## src/rtl/uart_io_ctrl_pkg.sv

```systemverilog
// Shared types and helpers for the UART request responder: engine state encodings,
// byte-count constants and the byte-lane placement helper.
package uart_io_ctrl_pkg;

    typedef enum logic [1:0] {
        T_IDLE = 2'd0,
        T_SEND = 2'd1,
        T_DONE = 2'd2
    } tx_state_t;

    typedef enum logic [1:0] {
        R_IDLE    = 2'd0,
        R_COLLECT = 2'd1,
        R_DONE    = 2'd2
    } rx_state_t;

    // Request size fields carry "byte count minus one"
    localparam logic [1:0] IO_SZ_1 = 2'd0;
    localparam logic [1:0] IO_SZ_2 = 2'd1;
    localparam logic [1:0] IO_SZ_3 = 2'd2;
    localparam logic [1:0] IO_SZ_4 = 2'd3;

    function automatic logic [31:0] byte_lane(input logic [7:0] data, input logic [1:0] lane);
        byte_lane = 32'(data) << {lane, 3'b000};
    endfunction

endpackage

```

## src/rtl/uart_io_ctrl_rx_fifo.sv

```systemverilog
// Byte-wide synchronous FIFO buffering received UART bytes until an IN request drains them.
module uart_rx_fifo #(
    parameter int AW = 4
) (
    input  logic       clk,
    input  logic       rst,
    input  logic       push,
    input  logic       pop,
    input  logic [7:0] wdata,
    output logic [7:0] rdata,
    output logic       full,
    output logic       empty
);

    logic [7:0]  mem [2**AW];
    logic [AW:0] wptr;
    logic [AW:0] rptr;
    logic        do_push;
    logic        do_pop;

    // Extra pointer bit distinguishes full from empty when the low bits match
    assign empty   = (wptr == rptr);
    assign full    = (wptr[AW] != rptr[AW]) && (wptr[AW-1:0] == rptr[AW-1:0]);
    assign do_pop  = pop && !empty;
    assign do_push = push && (!full || do_pop);
    assign rdata   = mem[rptr[AW-1:0]];

    always_ff @(posedge clk) begin
        if (rst) begin
            wptr <= '0;
            rptr <= '0;
        end else begin
            if (do_push) wptr <= wptr + 1'b1;
            if (do_pop)  rptr <= rptr + 1'b1;
        end
    end

    always_ff @(posedge clk) begin
        if (do_push) mem[wptr[AW-1:0]] <= wdata;
    end

endmodule

```

## src/rtl/uart_io_ctrl.sv

```systemverilog
// Responder for exec-stage UART OUT/IN requests: splits OUT words into bytes for the
// transmitter and packs buffered received bytes into IN words, little-endian.
module uart_io_ctrl
    import uart_io_ctrl_pkg::*;
#(
    parameter int RXF_AW = 4
) (
    input  logic        clk,
    input  logic        rst,
    input  logic        uart_wenable,
    input  logic [1:0]  uart_wsz,
    input  logic [31:0] uart_wd,
    output logic        uart_wdone,
    input  logic        uart_renable,
    input  logic [1:0]  uart_rsz,
    output logic [31:0] uart_rd,
    output logic        uart_rdone,
    output logic [7:0]  tx_data,
    output logic        tx_valid,
    input  logic        tx_ready,
    input  logic [7:0]  rx_data,
    input  logic        rx_valid,
    output logic        rx_overrun
);

    tx_state_t   tx_state;
    tx_state_t   tx_next;
    logic [31:0] tx_word;
    logic [1:0]  tx_cnt;

    rx_state_t   rx_state;
    rx_state_t   rx_next;
    logic [31:0] rx_asm;
    logic [31:0] rx_asm_next;
    logic [1:0]  rx_cnt;
    logic [1:0]  rx_sz;
    logic [1:0]  rx_idx;
    logic [31:0] rd_q;
    logic        rx_pop;

    logic [7:0]  fifo_rdata;
    logic        fifo_full;
    logic        fifo_empty;

    uart_rx_fifo #(.AW(RXF_AW)) u_rx_fifo (
        .clk   (clk),
        .rst   (rst),
        .push  (rx_valid),
        .pop   (rx_pop),
        .wdata (rx_data),
        .rdata (fifo_rdata),
        .full  (fifo_full),
        .empty (fifo_empty)
    );

    always_ff @(posedge clk) begin
        if (rst) tx_state <= T_IDLE;
        else     tx_state <= tx_next;
    end

    always_comb begin
        tx_next    = tx_state;
        tx_valid   = 1'b0;
        tx_data    = 8'h00;
        uart_wdone = 1'b0;
        case (tx_state)
            T_IDLE: if (uart_wenable) tx_next = T_SEND;
            T_SEND: begin
                tx_valid = 1'b1;
                tx_data  = tx_word[7:0];
                if (tx_ready && tx_cnt == IO_SZ_1) tx_next = T_DONE;
            end
            T_DONE: begin
                uart_wdone = 1'b1;
                tx_next    = T_IDLE;
            end
            default: tx_next = T_IDLE;
        endcase
    end

    // Low byte is always the one on the wire; shift down after each accepted byte
    always_ff @(posedge clk) begin
        if (rst) begin
            tx_word <= '0;
            tx_cnt  <= '0;
        end else if (tx_state == T_IDLE && uart_wenable) begin
            tx_word <= uart_wd;
            tx_cnt  <= uart_wsz;
        end else if (tx_state == T_SEND && tx_ready) begin
            tx_word <= {8'h00, tx_word[31:8]};
            tx_cnt  <= tx_cnt - 1'b1;
        end
    end

    always_ff @(posedge clk) begin
        if (rst) rx_state <= R_IDLE;
        else     rx_state <= rx_next;
    end

    always_comb begin
        rx_next    = rx_state;
        rx_pop     = 1'b0;
        uart_rdone = 1'b0;
        case (rx_state)
            R_IDLE: if (uart_renable) rx_next = R_COLLECT;
            R_COLLECT: begin
                if (!fifo_empty) begin
                    rx_pop = 1'b1;
                    if (rx_cnt == IO_SZ_1) rx_next = R_DONE;
                end
            end
            R_DONE: begin
                uart_rdone = 1'b1;
                rx_next    = R_IDLE;
            end
            default: rx_next = R_IDLE;
        endcase
    end

    assign rx_idx      = rx_sz - rx_cnt;
    assign rx_asm_next = rx_asm | byte_lane(fifo_rdata, rx_idx);

    // Result register is loaded on the last pop so it is valid alongside rdone
    always_ff @(posedge clk) begin
        if (rst) begin
            rx_asm     <= '0;
            rx_cnt     <= '0;
            rx_sz      <= '0;
            rd_q       <= '0;
            rx_overrun <= 1'b0;
        end else begin
            if (rx_state == R_IDLE && uart_renable) begin
                rx_asm <= '0;
                rx_cnt <= uart_rsz;
                rx_sz  <= uart_rsz;
            end else if (rx_pop) begin
                rx_asm <= rx_asm_next;
                rx_cnt <= rx_cnt - 1'b1;
                if (rx_cnt == IO_SZ_1) rd_q <= rx_asm_next;
            end
            if (rx_valid && fifo_full && !rx_pop) rx_overrun <= 1'b1;
        end
    end

    assign uart_rd = rd_q;

endmodule

```

## config.mk

```make
export PLATFORM = asap7
export DESIGN_NAME = uart_io_ctrl
export DESIGN_NICKNAME = d
export VERILOG_FILES = /design/src/rtl/uart_io_ctrl_pkg.sv /design/src/rtl/uart_io_ctrl_rx_fifo.sv /design/src/rtl/uart_io_ctrl.sv
export SDC_FILE = /design/constraint.sdc
export NUM_CORES = 1
export LEC_CHECK = 0
export ABC_AREA = 1
export BUFFER_PORTS_ARGS = -buffer_cell BUFx2_ASAP7_75t_R
export CAP_MARGIN = 10
export CORE_MARGIN = 3
export CORE_UTILIZATION = 32
export CORNER = WC
export CTS_CLUSTER_DIAMETER = 25
export CTS_CLUSTER_SIZE = 25
export DETAILED_ROUTE_END_ITERATION = 7
export GPL_TIMING_DRIVEN = 0
export SYNTH_ARGS = -nofsm -noshare
export SYNTH_HDL_FRONTEND = slang
export SYNTH_HIERARCHICAL = 1
export SYNTH_MINIMUM_KEEP_SIZE = 0
export SYNTH_SLANG_ARGS = --single-unit
```

## constraint.sdc

```tcl
# times in ps, capacitances in fF
create_clock -name clk -period 535 [get_ports clk]
set_clock_uncertainty 20 [all_clocks]
set_input_delay 26.75 -clock clk [delete_from_list [all_inputs] [get_ports clk]]
set_output_delay 26.75 -clock clk [all_outputs]
set_load 3 [all_outputs]
```

=== Word-level counts from Yosys, hierarchy flattened ===
Memories as Yosys holds them, arrays and structs flattened. A register that Yosys moved wholly into a read port is not among the register bits.
Cells that the tools add are included.

* Bits in registers: 117
* Memories: 1
* Output and inout port bits: 44
* Input bits: 50
* Logic and storage cells: 78
* Bits in writable memories: 128

* Reductions and logical operators: 23
* Equality and inequality tests: 12
* Shifts and indexed selects: 1
* Bitwise logic cells: 2
* Multiplexer cells: 23
* $add $sub $neg: 5

{| class="wikitable"
|+ Memories
! name !! words !! bits a word !! rd ports !! clocked after Yosys merged registers in !! wr ports !! line !! text
|-
| u_rx_fifo.mem || 16 || 8 || 1 || 1 || 1 || uart_io_ctrl_rx_fifo.sv:15 || <nowiki>logic [7:0] mem [2**AW];</nowiki>
|}

{| class="wikitable"
|+ Operators by type and width
! kind !! count
|-
| 32-bit 2-to-1 mux || 2
|-
| 32-bit bitwise OR || 1
|-
| 8-bit by 5-bit << shifter with 32-bit output || 1
|-
| 2-bit 2-to-1 mux || 9
|-
| 5-bit by 1-bit adder with 5-bit output, second input constant || 2
|-
| 2-bit != test, second input constant || 5
|-
| 1-bit logical AND || 9
|-
| 2-bit logical NOT || 4
|-
| 4-bit 2-to-1 mux || 2
|-
| 8-bit 2-to-1 mux || 1
|-
| 2-bit case mux with 2 select lines || 2
|-
| 1-bit 2-to-1 mux || 7
|-
| 3-bit AND reduction || 2
|-
| 5-bit == test || 1
|-
| 2-bit by 1-bit == test with 1-bit output, second input constant || 2
|-
| 2-bit == test, second input constant || 2
|-
| 4-bit == test || 1
|-
| 2-bit nonzero test || 2
|-
| 2-bit by 1-bit subtractor with 2-bit output, second input constant || 2
|-
| 1-bit logical NOT || 3
|-
| 2-bit AND reduction || 1
|-
| 2-bit OR reduction || 1
|-
| 2-bit subtractor || 1
|-
| 1-bit logical OR || 1
|-
| other kinds (2) || 2
|}

=== Logic depth before layout (Yosys ltp) ===
* Depth in word-level cells: 8
* Mapped depth: 11
* Mapped depth without buffers: 10

=== Hierarchy ===
The synthesis kept the hierarchy.

{| class="wikitable"
|+ Modules (own cells, without submodules)
! module !! area an instance (um^2) !! sequential area each (um^2) !! times used !! cells an instance
|-
| uart_rx_fifo || 112.908 || 41.407 || 1 || 925
|-
| uart_io_ctrl || 80.627 || 31.201 || 1 || 628
|}

=== Worst setup path after synthesis ===
OpenSTA, ideal clock, no wires.

* Path type: flip-flop to flip-flop
* Start: register u_rx_fifo.rptr[3]
* End: memory u_rx_fifo.mem[12][0]
* Data required time: 485.0 ps
* Setup time: 30.0 ps
* Path slack: -40.2 ps
* Period minus slack after synthesis: 575.2 ps
* Cell stages (with the launch flop): 11
* Arrival time: 525.2 ps
* Path buffers: 1
* Cells stage by stage: DFFHQNx1 -> XOR2x2 -> NOR2x1 -> AND3x1 -> BUFx3 -> NOR2x1 -> INVx2 -> NAND3x2 -> NAND2x1 -> NOR2x1 -> NOR2x1

* Word-level cells in the longest chain between the ends: 8
* Elaborated cells on any way between the ends: 12
* Classes of those cells: eq/ne: 2; mux: 4; reduce/logical: 6

{| class="wikitable"
|+ RTL lines
! element !! line !! text
|-
| start: declaration || uart_io_ctrl_rx_fifo.sv:17 || <nowiki>logic [AW:0] rptr;</nowiki>
|-
| start signal: assignment || uart_io_ctrl_rx_fifo.sv:34 || <nowiki>if (do_pop) rptr <= rptr + 1'b1;</nowiki>
|-
| 5-bit == test || uart_io_ctrl_rx_fifo.sv:22 || <nowiki>assign empty = (wptr == rptr);</nowiki>
|-
| named net fifo_empty || uart_io_ctrl.sv:43 || <nowiki>logic fifo_empty;</nowiki>
|-
| 1-bit 2-to-1 mux || uart_io_ctrl.sv:107 || <nowiki>if (!fifo_empty) begin</nowiki>
|-
| 1-bit 2-to-1 mux || uart_io_ctrl.sv:104 || <nowiki>case (rx_state)</nowiki>
|-
| named net rx_pop || uart_io_ctrl.sv:39 || <nowiki>logic rx_pop;</nowiki>
|-
| 1-bit logical AND || uart_io_ctrl_rx_fifo.sv:24 || <nowiki>assign do_pop = pop && !empty;</nowiki>
|-
| 1-bit logical OR || uart_io_ctrl_rx_fifo.sv:25 || <nowiki>assign do_push = push && (!full || do_pop);</nowiki>
|-
| 1-bit logical AND || uart_io_ctrl_rx_fifo.sv:25 ||
|-
| 1-bit 2-to-1 mux || uart_io_ctrl_rx_fifo.sv:39 || <nowiki>if (do_push) mem[wptr[AW-1:0]] <= wdata;</nowiki>
|-
| 1-bit 2-to-1 mux (not written as such) || uart_io_ctrl_rx_fifo.sv:39 ||
|-
| end: declaration || uart_io_ctrl_rx_fifo.sv:15 ||
|}

The timed path passes the listed nets, and every way through them passes these cells.

==> impl_results.md <==
* Vias per inst at 6.99
* Slew Limit Fails at 0
* Fmax at 1880 MHz
* Count of cell types in the netlist at 31
* M4 WL post-DR at 326 µm
* Critical path type: flip-flop to flip-flop
* DIE AREA at 936 µm²
* Rows at 90
* Total clock sinks at 249
* Syn nets at 1603
* DP HPWL at 3540 µm
* Top sig layer: M5
* Multi-input gate area at 102 µm²
* Wirelength, routed at 4740 µm
* H-Tree Depth at 1
* CTS tree: built
* Seq cells post-synth at 249
* DRT M2 WL at 2100 µm
* Critical path required time at 603 ps
* M3 wire length at 2200 µm
* Most common cell after layout, fill and taps aside: BUFx2
* Psw at 339 µW
* XOR/XNOR Fraction of Synth Area at 1.57%
* Switching share of power at 31.3%
* Area of the mapped netlist at 194 µm²
* Simple-Gate Fraction of Synth Area at 16.7%
* GRT overflow at 0
* Clock Latency Late Sink at 117 ps
* Slew headroom at 48.8%
* CTS root buf: BUFx8
* Hold crit path type: input pin to flip-flop
* Min setup slack post-route at 2.34 ps
* I/O Buffers at 91
* N_diodes at 0
* Initial Util at 32.5%
* Setup WS pre-CTS at -73.9 ps
* CP Capture Type: flip-flop
* Crit start category: flip-flop
* Largest net degree at the start of global routing at 26
* Final ANT Viol Nets at 0
* I/O Pins at 94
* P_int at 743 µW
* Compound-cell area share of the yosys netlist at 34.3%
* Register area at 72.6 µm²
* Maximum clock path buffer count at 3
* Die Y at 30.6 µm
* Sequential share of power at 48.0%
* Core area at 596 µm²
* Wirelength per Cell at 2.36 µm
* Power Dens Cells at 4850 nW/µm²
* P_leak at 2.85 µW
* Total track usage at 5.94%
* Vias in the first global route at 12800
* Number of DRC markers in iteration 0 at 221
* Period utilization at 99.6%
* Vias at 14100
* Mapped Cells at 1553
* Post-route cell area at 223 µm²
* Slew @ Worst Pin at 164 ps
* Clock share of power at 23.7%
* Adder-cell share of the synthesized area at 0%
* Max IR drop VDD at 0.00193 V
* Fill count at 2818
* First-pass GRT wire length at 7150 µm
* Synthesis-to-finish area growth at 15.5%
* Worst EP arrival at 601 ps
* Final Total Pwr at 1080 µW
* Detailed Routing Iterations Pass 1 at 3
* Comb pwr share at 28.3%
* Die X at 30.6 µm
* Sequential fraction of the synthesis area at 37.5%
* Commonest non-fill, non-tap cells in the layout: 304 x BUFx2, 282 x OAI21x1, 249 x DFFHQNx1
* Largest family of logic cells by synthesized area: compound AO/OA/AOI/OAI gates
* Final layout net count at 1882
* Crit path max fanout at 10
* RSZ-0062 raised after global routing: true
* Syn Area/Cell at 0.125 µm²
* Placer Congestion at 0.580
* Placed cell area at 206 µm²
* Ys Warns at 33
* Final count of negative-setup-slack endpoints at 0
* Final Hold Viols at 0
* Maximum Capacitance Violations at 0
* Clk slew on worst S/H paths at 25 ps
* Post-route DRC at 0
* Layout cell share with drive strength beyond 1 at 27.1%
* Fin crit period at 533 ps
* Total CTS buffers at 13
* Status: complete, no violations
[path summary, 6_finish.rpt]
check	start	end	slack, ps	cells after the start
max reg2reg	flip-flop	uart_rd[15]$_SDFFE_PP0P_	2	10
min	rst	u_rx_fifo/wptr[2]$_SDFFE_PP0P_	3	5
max	flip-flop	uart_rd[15]$_SDFFE_PP0P_	2	10
min reg2reg	u_rx_fifo/mem[15][7]$_DFFE_PP_	u_rx_fifo/mem[15][7]$_DFFE_PP_	57	1
[synthesized netlist by cell type]
master	n	share of area (%)
AND3x2	1	0.053
OR2x2	2	0.090
AND2x2	26	1.2
AND2x4	3	0.23
BUFx3	12	0.54
BUFx2	67	2.5
AO31x2	1	0.12
AO21x1	161	7.3
INVx2	7	0.21
BUFx4f	8	0.48
NOR2x2	9	0.68
NAND3x1	2	0.17
AND3x1	91	4.1
OA21x2	21	1.1
XOR2x2	15	1.2
OR3x1	27	1.2
AOI21x1	144	8.7
DFFHQNx1	249	38
XNOR2x2	4	0.33
BUFx12f	4	0.54
NAND3x2	1	0.15
NOR2x1	124	5.6
AND3x4	1	0.11
BUFx6f	7	0.53
OAI22x1	1	0.075
AO22x1	1	0.068
OAI21x1	282	17
INVx1	219	4.9
NAND2x1	48	2.2
NAND2x2	13	0.98
INVx3	2	0.075
[cell families (layout without fill, tap and decap cells)]
kind of cell | count (synthesis) | count (layout)
AOI/OAI and AO/OA | 611 | 611
xor gates and xnor gates | 19 | 19
buffers and inverters | 326 | 604
DFF | 249 | 249
and+or+nand+nor | 348 | 348
[per-stage QoR]
stage                     hold slack (ps)  cells  util [%]  TNS [ps]
after floorplan                      15.9   1553         -         0
after global placement               49.2   1824      34.5     -7947
after detailed placement             48.7   1824      34.5     -8453
after CTS                           0.287   1993      37.2     -7.95
after global routing                0.213   2011      37.5     -25.0
final                                2.98   2011      37.5         0
[flip-flops by register name, indices dropped and copies added, names as in the netlist, named ones only]
register	count
rx_sz	2
rx_asm	32
tx_state	2
tx_cnt	2
u_rx_fifo/wptr	5
u_rx_fifo/rptr	5
tx_word	32
uart_rd	32
rx_state	2
rx_overrun	1
u_rx_fifo/mem	128
rx_cnt	2
[power by group through the flow]
stage | Clock, µW | Combinational [µW] | Sequential, µW
3_5_place_dp | 0 | 284 | 535
2_1_floorplan | 0 | 238 | 532
4_1_cts | 260 | 305 | 521
5_1_grt | 273 | 322 | 522
3_3_place_gp | 0 | 282 | 535
6_report | 257 | 307 | 520
[cell type report]
class / instances / share of cell area (%)
multi-input combinational: 978 / 45.8
sequential: 249 / 32.5
timing repair buffer: 264 / 8.69
inverter: 228 / 4.57
buffer: 98 / 4.43
tap: 180 / 2.35
clock buffer: 14 / 1.70
[repair_timing]
item                       in CTS  in global routing
resized for setup              24                 25
hold endpoints to repair      110                  2
setup endpoints to repair     183                143
setup buffers                  16                 16
pin swaps                       5                  7
hold buffers                  139                  2
[critical path: stages, from the launching register on]
cell      delay [ps]
DFFHQNx1          99
BUFx6f            43
BUFx2             38
BUFx2             55
AO21x1            43
AOI21x1           26
OAI21x1           33
OAI21x1           30
AND3x2            57
OAI21x1           30
AOI21x1           24
[metal layers]
metal,up-vias,track usage (%)
M1,5624,-
M2,7791,14.8
M3,568,11.5
M4,67,1.45
M5,0,0.915
M6,0,0
M7,-,0
(Power assumes the default switching activity.)
